<file path="src/rtl/fft_seq_ctrl.sv">
// Frame sequencer for the 128-point in-place radix-2 FFT: drives the address-generator enable
// and decodes RAM/twiddle/stream strobes from a shadow copy of the generator's cycle counter.
module fft_seq_ctrl #(
  parameter int unsigned N_PTS  = 128,
  parameter int unsigned BF_LAT = 16
) (
  input  logic       clk,
  input  logic       rst,
  input  logic       start,
  input  logic       abort,
  input  logic       in_valid,
  output logic       ce,
  output logic       busy,
  output logic       in_ready,
  output logic       ram_we,
  output logic       ram_re,
  output logic [2:0] stage,
  output logic       bfly_start,
  output logic [5:0] tw_addr,
  output logic       out_valid,
  output logic       done,
  output logic       load_err
);

  localparam int unsigned Stages = 7;
  localparam logic [10:0] LoadEnd = 11'(N_PTS);
  localparam logic [10:0] ReadBeg = 11'(N_PTS + 1);
  localparam logic [10:0] ReadEnd = 11'(N_PTS * (Stages + 1));
  localparam logic [10:0] UnlBeg  = 11'(N_PTS * (Stages + 1) + 1);
  localparam logic [10:0] UnlEnd  = 11'(N_PTS * (Stages + 2) + 1);
  localparam logic [10:0] WeLdBeg = 11'(2);
  localparam logic [10:0] WeLdEnd = 11'(N_PTS + 1);
  localparam logic [10:0] WeBeg   = 11'(N_PTS + 1 + BF_LAT);
  localparam logic [10:0] WeEnd   = 11'(N_PTS * (Stages + 1) + BF_LAT);

  typedef enum logic [2:0] {StIdle, StLoad, StCompute, StUnload, StDone} state_e;

  state_e      state_q;
  logic [10:0] cnt_q;

  always_ff @(posedge clk or negedge rst) begin
    if (!rst) begin
      state_q  <= StIdle;
      cnt_q    <= '0;
      ce       <= 1'b0;
      done     <= 1'b0;
      load_err <= 1'b0;
    end else begin
      done  <= 1'b0;
      cnt_q <= ce ? cnt_q + 11'd1 : 11'd0;
      if (in_ready && !in_valid) load_err <= 1'b1;
      if (abort && state_q != StIdle) begin
        state_q <= StIdle;
        ce      <= 1'b0;
        cnt_q   <= '0;
      end else begin
        unique case (state_q)
          StIdle: begin
            if (start && !abort) begin
              state_q  <= StLoad;
              ce       <= 1'b1;
              load_err <= 1'b0;
            end
          end
          StLoad:    if (cnt_q == LoadEnd) state_q <= StCompute;
          StCompute: if (cnt_q == ReadEnd) state_q <= StUnload;
          StUnload: begin
            if (cnt_q == UnlEnd) begin
              state_q <= StDone;
              ce      <= 1'b0;
              done    <= 1'b1;
            end
          end
          StDone:    state_q <= StIdle;
          default:   state_q <= StIdle;
        endcase
      end
    end
  end

  logic       rd_stage;
  logic [9:0] off;
  logic [2:0] rd_s;
  logic [5:0] bidx;
  logic [5:0] tw_mask;

  always_comb begin
    busy     = (state_q != StIdle);
    in_ready = (cnt_q >= 11'd1) && (cnt_q <= LoadEnd);
    rd_stage = (cnt_q >= ReadBeg) && (cnt_q <= ReadEnd);
    off      = 10'(cnt_q - ReadBeg);
    rd_s     = off[9:7];
    bidx     = off[6:1];
    // Butterfly b of stage s uses twiddle exponent (b mod 2^s) scaled to the 64-entry ROM.
    tw_mask  = ~(6'h3f << rd_s);
    ram_we   = ((cnt_q >= WeLdBeg) && (cnt_q <= WeLdEnd)) ||
               ((cnt_q >= WeBeg) && (cnt_q <= WeEnd));
    ram_re   = rd_stage || ((cnt_q >= UnlBeg) && (cnt_q < UnlEnd));
    out_valid = (cnt_q > UnlBeg) && (cnt_q <= UnlEnd);
    stage      = 3'd0;
    bfly_start = 1'b0;
    tw_addr    = 6'd0;
    if (rd_stage) begin
      stage      = rd_s;
      bfly_start = ~off[0];
      tw_addr    = (bidx & tw_mask) << (3'd6 - rd_s);
    end else if ((cnt_q >= UnlBeg) && (cnt_q <= UnlEnd)) begin
      stage = 3'd6;
    end
  end

endmodule

</file>
<file path="config.mk">
export PLATFORM = ihp-sg13g2
export DESIGN_NAME = fft_seq_ctrl
export DESIGN_NICKNAME = d
export VERILOG_FILES = /design/src/rtl/fft_seq_ctrl.sv
export SDC_FILE = /design/constraint.sdc
export NUM_CORES = 1
export LEC_CHECK = 0
export BUFFER_PORTS_ARGS = -buffer_cell sg13g2_buf_2
export CORE_AREA = 30 30 108 130
export CTS_CLUSTER_DIAMETER = 200
export CTS_CLUSTER_SIZE = 7
export DETAILED_ROUTE_END_ITERATION = 8
export DIE_AREA = 0 0 138 160
export GPL_TIMING_DRIVEN = 0
export SLEW_MARGIN = 20
export SYNTH_ARGS = -nofsm -noshare
export SYNTH_HDL_FRONTEND = slang
export SYNTH_SLANG_ARGS = --single-unit
</file>
<file path="constraint.sdc">
create_clock -name clk -period 2.7 [get_ports clk]
set_input_delay 0.135 -clock clk [delete_from_list [all_inputs] [get_ports clk]]
set_output_delay 0.135 -clock clk [all_outputs]
set_load 0.02 [all_outputs]
</file>
==> results of run 1 <==
[report_power, final]
part | switching (W) | total (W) | internal, W
clock network | 0.0000592 | 0.000131 | 0.0000712
logic | 0.000256 | 0.000429 | 0.000173
registers | 0.0000169 | 0.000411 | 0.000394
total | 0.000332 | 0.000970 | 0.000638
[layer usage]
metal / GRT usage (%) / vias to the layer above
Metal1: - / 910
Metal5: 0 / -
Metal2: 12.1 / 782
Metal3: 5.59 / 79
Metal4: 0 / 0
[critical path, delay by kind of cell, from the launching register on]
family / cells / cell delay [ns]
AOI/OAI and AO/OA: 1 / 0.10
and+or+nand+nor: 3 / 0.28
buffers and inverters: 7 / 1.05
DFF: 1 / 0.17
[registers in the layout (all words and copies together), names as in the netlist]
name      flops
ce            1
cnt_q        11
done          1
load_err      1
state_q       3
[per-stage QoR]
stage / total power, W / util [%] / cells / setup slack, ns / hold slack [ns]
floorplan: 0.000727 / - / 231 / 1.33 / 0.232
global placement: 0.000836 / 40.6 / 253 / 1.18 / 0.277
detailed placement: 0.000846 / 42.4 / 272 / 0.976 / 0.280
CTS: 0.000980 / 43.6 / 280 / 0.756 / 0.135
global route: 0.00104 / 43.6 / 280 / 0.566 / 0.127
finish: 0.000970 / 43.6 / 280 / 0.773 / 0.139
[area by class of cell]
cell class                      count  area (µm²)
Fill cell                         528        4310
Inverter                            9        49.0
Clock inverter                      3        16.3
Clock buffer                        5        72.6
Buffer                             19         189
Sequential cell                    17         833
Multi-Input combinational cell    186        1830
Timing Repair Buffer               41         337
[synthesized netlist by cell type]
master	number	area (µm²)
a21o_1	1	12.7
a21oi_1	18	163
a221oi_1	3	43.5
a22oi_1	3	32.5
and2_1	6	54.4
and4_1	2	29.0
buf_1	11	79.8
buf_2	3	27.2
buf_4	4	58.1
buf_8	1	23.6
dfrbpq_1	17	833
inv_1	9	49.0
mux2_1	4	72.6
nand2_1	18	131
nand2_2	1	10.9
nand2b_1	6	54.4
nand3_1	15	136
nand4_1	5	54.4
nor2_1	33	240
nor2_2	1	10.9
nor2b_1	2	18.1
nor3_1	14	127
nor3_2	1	16.3
nor4_1	6	65.3
nor4_2	1	21.8
o21ai_1	17	154
or2_1	5	45.4
or3_1	5	63.5
or4_1	3	43.5
xnor2_1	10	145
xor2_1	6	87.1
[logic make-up after synthesis]
| kind of cell | Yosys count |
|---|---|
| and+or+nand+nor | 124 |
| AOI/OAI and AO/OA | 42 |
| buffers and inverters | 28 |
| xor gates and xnor gates | 16 |
| DFF | 17 |
| muxes | 4 |
[worst max path at each step]
stage                               to  slack, ns
global route                tw_addr[3]       0.57
CTS                         tw_addr[3]       0.76
global placement            tw_addr[2]       1.18
finish                      tw_addr[3]       0.77
floorplan           load_err$_DFF_PN0_       1.33
detailed placement          tw_addr[3]       0.98
==> flow_summary.yaml, run 1 <==
layout:
  drive_gt1_share_pct: 13.9
  diodes: 0
  final_nets: 284
  final_cell_mix: "nor2_1 (33), buf_1 (30), buf_2 (25), a21oi_1 (18), nand2_1 (18)"
  final_cell_area_um2: 3330
  final_common_cell: "nor2_1"
  synthToLayoutAreaGrowth_pct: 14.7
clock_tree:
  cts-buffers-inserted: 5
  path_clk_slew_ns: 0.04
  clock_latency_ns: 0.18
  htree_levels: 2
  postCtsHoldBufs: 0
  cts_buffer_depth: 2
  postCtsSetupBuffers: 0
  cts-root-buf: "buf_4"
  cts_tree: "built"
  clkSinkCount: 17
  cts_resized: 0
critical_path:
  crit_top_cell: "buf_1"
  critPathCaptureType: "output port"
  regToRegEndpoint: "state_q[1]$_DFFE_PN0P_"
  crit_slowest_cell: "buf_1"
  path_class: "reg -> out"
  cpPeakStageDelay_ns: 0.19
  worstSetupStartpoint: "cnt_q[7]$_DFF_PN0_"
  cp_data_arrival_time_ns: 1.79
  required_ns: 2.57
  crit_path_start_kind: "flop"
  reg2regPathDepth: 9
  path_cells: "buf_1 > buf_1 > buf_1 > buf_1 > buf_1 > buf_1 > nand3_1 > nand3_1 > nand3_1 > a21oi_1 > buf_2"
  r2r-start: "cnt_q[2]$_DFF_PN0_"
  rrSetupSlack_ns: 1.12
  worst-path-max-fanout: 8
global_routing:
  gr-total-overflow: 0
  track_usage_pct: 4.23
  grt_max_degree: 9
  antenna_found_initial: 0
  grt_pass1_vias: 1715
  grt_pass1_wl_um: 10700
drt:
  via_count: 1771
  drt-metal2-wl_um: 3490
  drc: 0
  drt_iter0_drc: 122
  ant_nets: 0
  top_layer: "Metal4"
  vias_per_cell: 6.33
  wl_metal4_um: 736
  routed_wl_um: 6820
  routedWlPerCell_um: 24.3
  wl_metal3_um: 2590
  drt_first_pass_iters: 4
sta:
  max_freq_mhz: 519
  drv_fanout: 0
  grt_setup_unrepaired: "false"
  skew_ns: 0.00151
  fin_crit_ns: 1.93
  slew_headroom_pct: 85.9
  hold_violations: 0
  finalMaxSlewViolations: 0
  fin_crit_sh_pct: 71.4
  setup_viol: 0
  setup_tns_ns: 0
  worst_slew_pin_slew_ns: 0.353
synth:
  yosys_warnings: 1
  synth_area_um2: 2900
  ys_ff_latch: 17
  yosysSeqAreaShare_pct: 28.7
  synth_nets: 236
  avgSynthCellArea_um2: 12.6
  synth-xor-area-share_pct: 8.00
  synth_compound_area_share_pct: 14.0
  synthSimpleGateAreaFrac_pct: 38.6
  netlist_instances: 231
  synth_mux_area_share_pct: 2.50
  synth_cell_type_count: 31
  synth_comb_area_leader: "simple AND/OR/NAND/NOR gates"
floorplan:
  die-width_um: 138
  io_pins: 23
  initial_core_util_pct: 38.0
  core_area_um2: 7640
  n_tap_cell: 0
  dieArea_um2: 22100
  rows: 26
  die_y_um: 160
pwr:
  p_leak_nw: 276
  power_per_cell_area_nw_per_um2: 291
  vdd_ir_drop_max_v: 0.00142
min_path:
  min-delay-path-class: "in -> async"
placed_design:
  gp_congestion: 0.493
  numPortBuffers: 22
  dp_hpwl_um: 5610
  place_area_um2: 3240
job:
  maxCapViolations: 0
outcome:
  status: "finished clean"
(Power assumes the default switching activity.)
==> run 2, diff against run 1 <==
clock period = 1.87 ns   (was 2.7 ns; I/O delays follow)
==> run 2 against run 1 <==
Effect of this change:
- flip-flop and latch count unchanged
- critical path depth decreased by 1
- design area increased by 1.4%
- power increased by 47%
==> flow_summary.yaml, run 2 (synthesis results as in run 1) <==
outcome:
  status: "finished clean"
drt:
  ant_nets: 0
  vias_per_cell: 6.37
  drt_first_pass_iters: 6
  routedWlPerCell_um: 24.0
  routed_wl_um: 6850
  drc: 0
  drt_iter0_drc: 128
  via_count: 1815
global_routing:
  gr-total-overflow: 0
  track_usage_pct: 4.23
  antenna_found_initial: 0
  grt_max_degree: 9
  grt_pass1_wl_um: 10700
  grt_pass1_vias: 1715
sta:
  max_freq_mhz: 570
  slew_headroom_pct: 86.4
  worst_slew_pin_slew_ns: 0.340
  hold_violations: 0
  drv_fanout: 0
  fin_crit_sh_pct: 93.9
  fin_crit_ns: 1.76
  finalMaxSlewViolations: 0
  setup_tns_ns: 0
  fin_ws_ns: 0.114
  setup_viol: 0
  grt_setup_unrepaired: "false"
  hold_ws_ns: 0.0955
  skew_ns: 0.00154
pwr:
  power_per_cell_area_nw_per_um2: 422
  vdd_ir_drop_max_v: 0.00205
  p_total_w: 0.00143
  p_leak_nw: 274
clock_tree:
  clkSinkCount: 17
  cts_buffer_depth: 2
  htree_levels: 2
  cts-root-buf: "buf_4"
  cts_tree: "built"
  clock_latency_ns: 0.19
  postCtsHoldBufs: 0
  cts-buffers-inserted: 5
  path_clk_slew_ns: 0.04
critical_path:
  path_class: "reg -> out"
  critPathCaptureType: "output port"
  cp_data_arrival_time_ns: 1.66
  worst-path-max-fanout: 8
  required_ns: 1.78
  rrSetupSlack_ns: 0.24
  crit_path_start_kind: "flop"
layout:
  synthToLayoutAreaGrowth_pct: 16.3
  largest_register_ffs: 11
  final_cell_mix: "nor2_1 (33), buf_1 (32), buf_2 (27), a21oi_1 (18), nand2_1 (18)"
  drive_gt1_share_pct: 14.7
  top_register: "cnt_q"
  diodes: 0
  final_cell_area_um2: 3380
  final_nets: 289
  reg_top3: "cnt_q: 11 flops, state_q: 3 flops"
  final_common_cell: "nor2_1"
min_path:
  min-delay-path-class: "in -> async"
floorplan:
  rows: 26
  core_area_um2: 7640
  dieArea_um2: 22100
  die_y_um: 160
  die-width_um: 138
  initial_core_util_pct: 38.0
  io_pins: 23
  n_tap_cell: 0
placed_design:
  gp_congestion: 0.493
  place_area_um2: 3240
  dp_hpwl_um: 5610
  numPortBuffers: 22
  pre_cts_ws_ns: 0.188
job:
  maxCapViolations: 0
-- run 2: changes by cell type in the layout (fill, tap and decap cells not counted) --
cell   before  now
buf_2      25   27
buf_1      30   32
buf_4       9   10
-- run 2: worst paths after layout --
check	to	start	cells past startpoint
max	tw_addr[5]	cnt_q[1]$_DFF_PN0_	10
min	state_q[2]$_DFFE_PN0P_	rst	1
max reg2reg	state_q[1]$_DFFE_PN0P_	cnt_q[1]$_DFF_PN0_	10
min reg2reg	load_err$_DFF_PN0_	load_err$_DFF_PN0_	2
max in group asynchronous	done$_DFF_PN0_	rst	2
min in group clk	load_err$_DFF_PN0_	in_valid	4
-- run 2: area by class of cell --
type	count	area [µm²]
plain buffers	19	189
clock buffers	5	72.6
clock inverters	3	16.3
fillers	523	4270
inverters	9	49.0
multi-input cells	186	1830
flip-flops and latches	17	833
repair buffers	46	385
-- run 2: what timing repair did --
item                                    CTS  global route
endpoints found under the setup margin    2             5
pin swaps                                 0             4
resized for setup                         1             3
gates cloned                              0             0
setup buffers                             0             5
-- run 2: critical path, cell delays in order (launching register included) --
cell      delay [ns]
dfrbpq_1        0.18
buf_4           0.08
buf_1           0.15
nor4_2          0.25
buf_1           0.14
nand2b_1        0.15
a21oi_1         0.10
or3_1           0.10
and4_1          0.16
o21ai_1         0.07
buf_2           0.10
-- run 2: per-stage QoR --
step / utilization [%] / cells
floorplan: - / 231
global placement: 40.6 / 253
detailed placement: 42.4 / 272
CTS: 43.6 / 280
global route: 44.2 / 285
finish: 44.2 / 285
-- run 2: power by group --
part	internal [W]	switching, W	total [W]
Clock	0.000103	0.0000863	0.000189
Sequential	0.000568	0.0000244	0.000593
Combinational	0.000266	0.000377	0.000643
-- run 2: layer usage --
metal / GRT usage (%) / wire, µm
Metal5: 0 / 0
Metal4: 0 / 769
Metal3: 5.59 / 2600
Metal2: 12.1 / 3480
==> run 3, diff against run 2 <==
GPL_TIMING_DRIVEN = default   (was 0)
==> run 3 against run 2 <==
Effect of this change:
- global-route usage shrank 0.31 points
- sequential share of layout area grew 1.7 points
- clock skew is essentially flat
- first-iteration DRC count shrank 30%
- non-clock buffer count shrank 22
- power shrank 3.3%
- register-to-register slack gained 0.11 ns
- worst hold slack gained 0.030 ns
- clock power is essentially flat
- setup slack gained 0.057 ns
- combinational power shrank 8.9%
- critical endpoint is now tw_addr[2]
- largest cell class unchanged
==> flow_summary.yaml, run 3 (synthesis results as in run 1) <==
critical_path:
  reg2regPathDepth: 7
  r2r-start: "cnt_q[1]$_DFF_PN0_"
  cp_data_arrival_time_ns: 1.61
  rrSetupSlack_ns: 0.35
  critPathCaptureType: "output port"
  regToRegEndpoint: "state_q[1]$_DFFE_PN0P_"
  crit_path_start_kind: "flop"
  worst-path-max-fanout: 8
  required_ns: 1.78
  path_class: "reg -> out"
layout:
  synthToLayoutAreaGrowth_pct: 8.81
  final_common_cell: "nor2_1"
  diodes: 0
  final_nets: 267
  reg_top3: "cnt_q: 11 flops, state_q: 3 flops"
  drive_gt1_share_pct: 12.5
  final_cell_count_no_fill: 263
  final_cell_mix: "nor2_1 (33), buf_2 (24), buf_1 (19), a21oi_1 (18), nand2_1 (18)"
  top_register: "cnt_q"
  largest_register_ffs: 11
drt:
  wl_metal4_um: 268
  routedWlPerCell_um: 24.2
  drt-metal2-wl_um: 3690
  vias_per_cell: 6.46
  wl_metal3_um: 2410
  routed_wl_um: 6370
  drt_first_pass_iters: 4
  via_count: 1698
  ant_nets: 0
  drc: 0
  drt_iter0_drc: 90
placed_design:
  gp_congestion: 0.503
  numPortBuffers: 22
  dp_cells: 255
  pre_cts_ws_ns: 0.381
  dp_hpwl_um: 5160
clock_tree:
  cts-root-buf: "buf_4"
  cts_resized: 0
  clkSinkCount: 17
  htree_levels: 2
  cts_buffer_depth: 2
  path_clk_slew_ns: 0.04
  postCtsHoldBufs: 0
  cts-buffers-inserted: 5
  clock_latency_ns: 0.19
  postCtsSetupBuffers: 0
  cts_tree: "built"
floorplan:
  n_tap_cell: 0
  die_y_um: 160
  rows: 26
  die-width_um: 138
  core_area_um2: 7640
  io_pins: 23
  dieArea_um2: 22100
  initial_core_util_pct: 38.0
global_routing:
  grt_max_degree: 9
  gr-total-overflow: 0
  grt_pass1_wl_um: 10200
  antenna_found_initial: 0
  track_usage_pct: 3.92
  grt_pass1_vias: 1701
sta:
  grt_setup_unrepaired: "false"
  setup_tns_ns: 0
  fin_ws_ns: 0.171
  finalMaxSlewViolations: 0
  max_freq_mhz: 589
  worst_slew_pin_slew_ns: 0.307
  fin_crit_sh_pct: 90.9
  setup_viol: 0
  drv_fanout: 0
  fin_crit_ns: 1.70
  hold_violations: 0
  skew_ns: 0.00202
  slew_headroom_pct: 87.7
pwr:
  vdd_ir_drop_max_v: 0.00229
  power_per_cell_area_nw_per_um2: 436
  p_total_w: 0.00138
  p_leak_nw: 283
min_path:
  min-delay-path-class: "in -> async"
job:
  maxCapViolations: 0
outcome:
  status: "finished clean"
## run 3: cell count changes in the layout (fill, tap and decap cells not counted), sizes merged
cell	before	now
buf	70	48
## run 3: worst max-delay path, cell delays in order (launching register included)
cell	delay (ns)
dfrbpq_1	0.23
buf_1	0.14
nor4_2	0.27
nand2_2	0.20
a221oi_1	0.21
o21ai_1	0.10
mux2_1	0.12
nor2_1	0.06
buf_2	0.10
## run 3: power by group
group / internal (W) / total (W) / switching [W]
sequential: 0.000568 / 0.000601 / 0.0000327
clock: 0.000103 / 0.000190 / 0.0000871
combinational: 0.000229 / 0.000586 / 0.000358
## run 3: routing by layer
| metal | vias up | part of all wire [%] | track usage, % |
|---|---|---|---|
| Metal5 | - | 0 | 0 |
| Metal4 | 0 | 4.2 | 0.326 |
| Metal3 | 39 | 38 | 5.14 |
| Metal2 | 787 | 58 | 11.0 |
| Metal1 | 872 | - | - |
## run 3: worst max-delay path by stage
stage,from,end,slack (ns)
3_3_place_gp,cnt_q[0]$_DFF_PN0_,tw_addr[2],0.38
3_5_place_dp,cnt_q[0]$_DFF_PN0_,state_q[1]$_DFFE_PN0P_,0.38
2_1_floorplan,cnt_q[2]$_DFF_PN0_,load_err$_DFF_PN0_,0.50
6_report,cnt_q[1]$_DFF_PN0_,tw_addr[2],0.17
5_1_grt,cnt_q[1]$_DFF_PN0_,tw_addr[5],0.04
4_1_cts,cnt_q[0]$_DFF_PN0_,tw_addr[2],0.18
## run 3: metrics by stage
| step | area (µm²) | utilization [%] | hold slack, ns |
|---|---|---|---|
| 4_1_cts | 3160 | 41.3 | 0.118 |
| 5_1_grt | 3160 | 41.3 | 0.125 |
| 3_5_place_dp | 3070 | 40.2 | 0.282 |
| 6_report | 3160 | 41.3 | 0.125 |
| 3_3_place_gp | 3070 | 40.2 | 0.278 |
| 2_1_floorplan | 2900 | - | 0.191 |
## run 3: cell type report
cell class	count	area [µm²]
fill	527	4480
sequential	17	833
timing repair buffer	43	356
clock buffer	5	72.6
clock inverter	3	16.3
multi-input combinational	186	1830
inverter	9	49.0
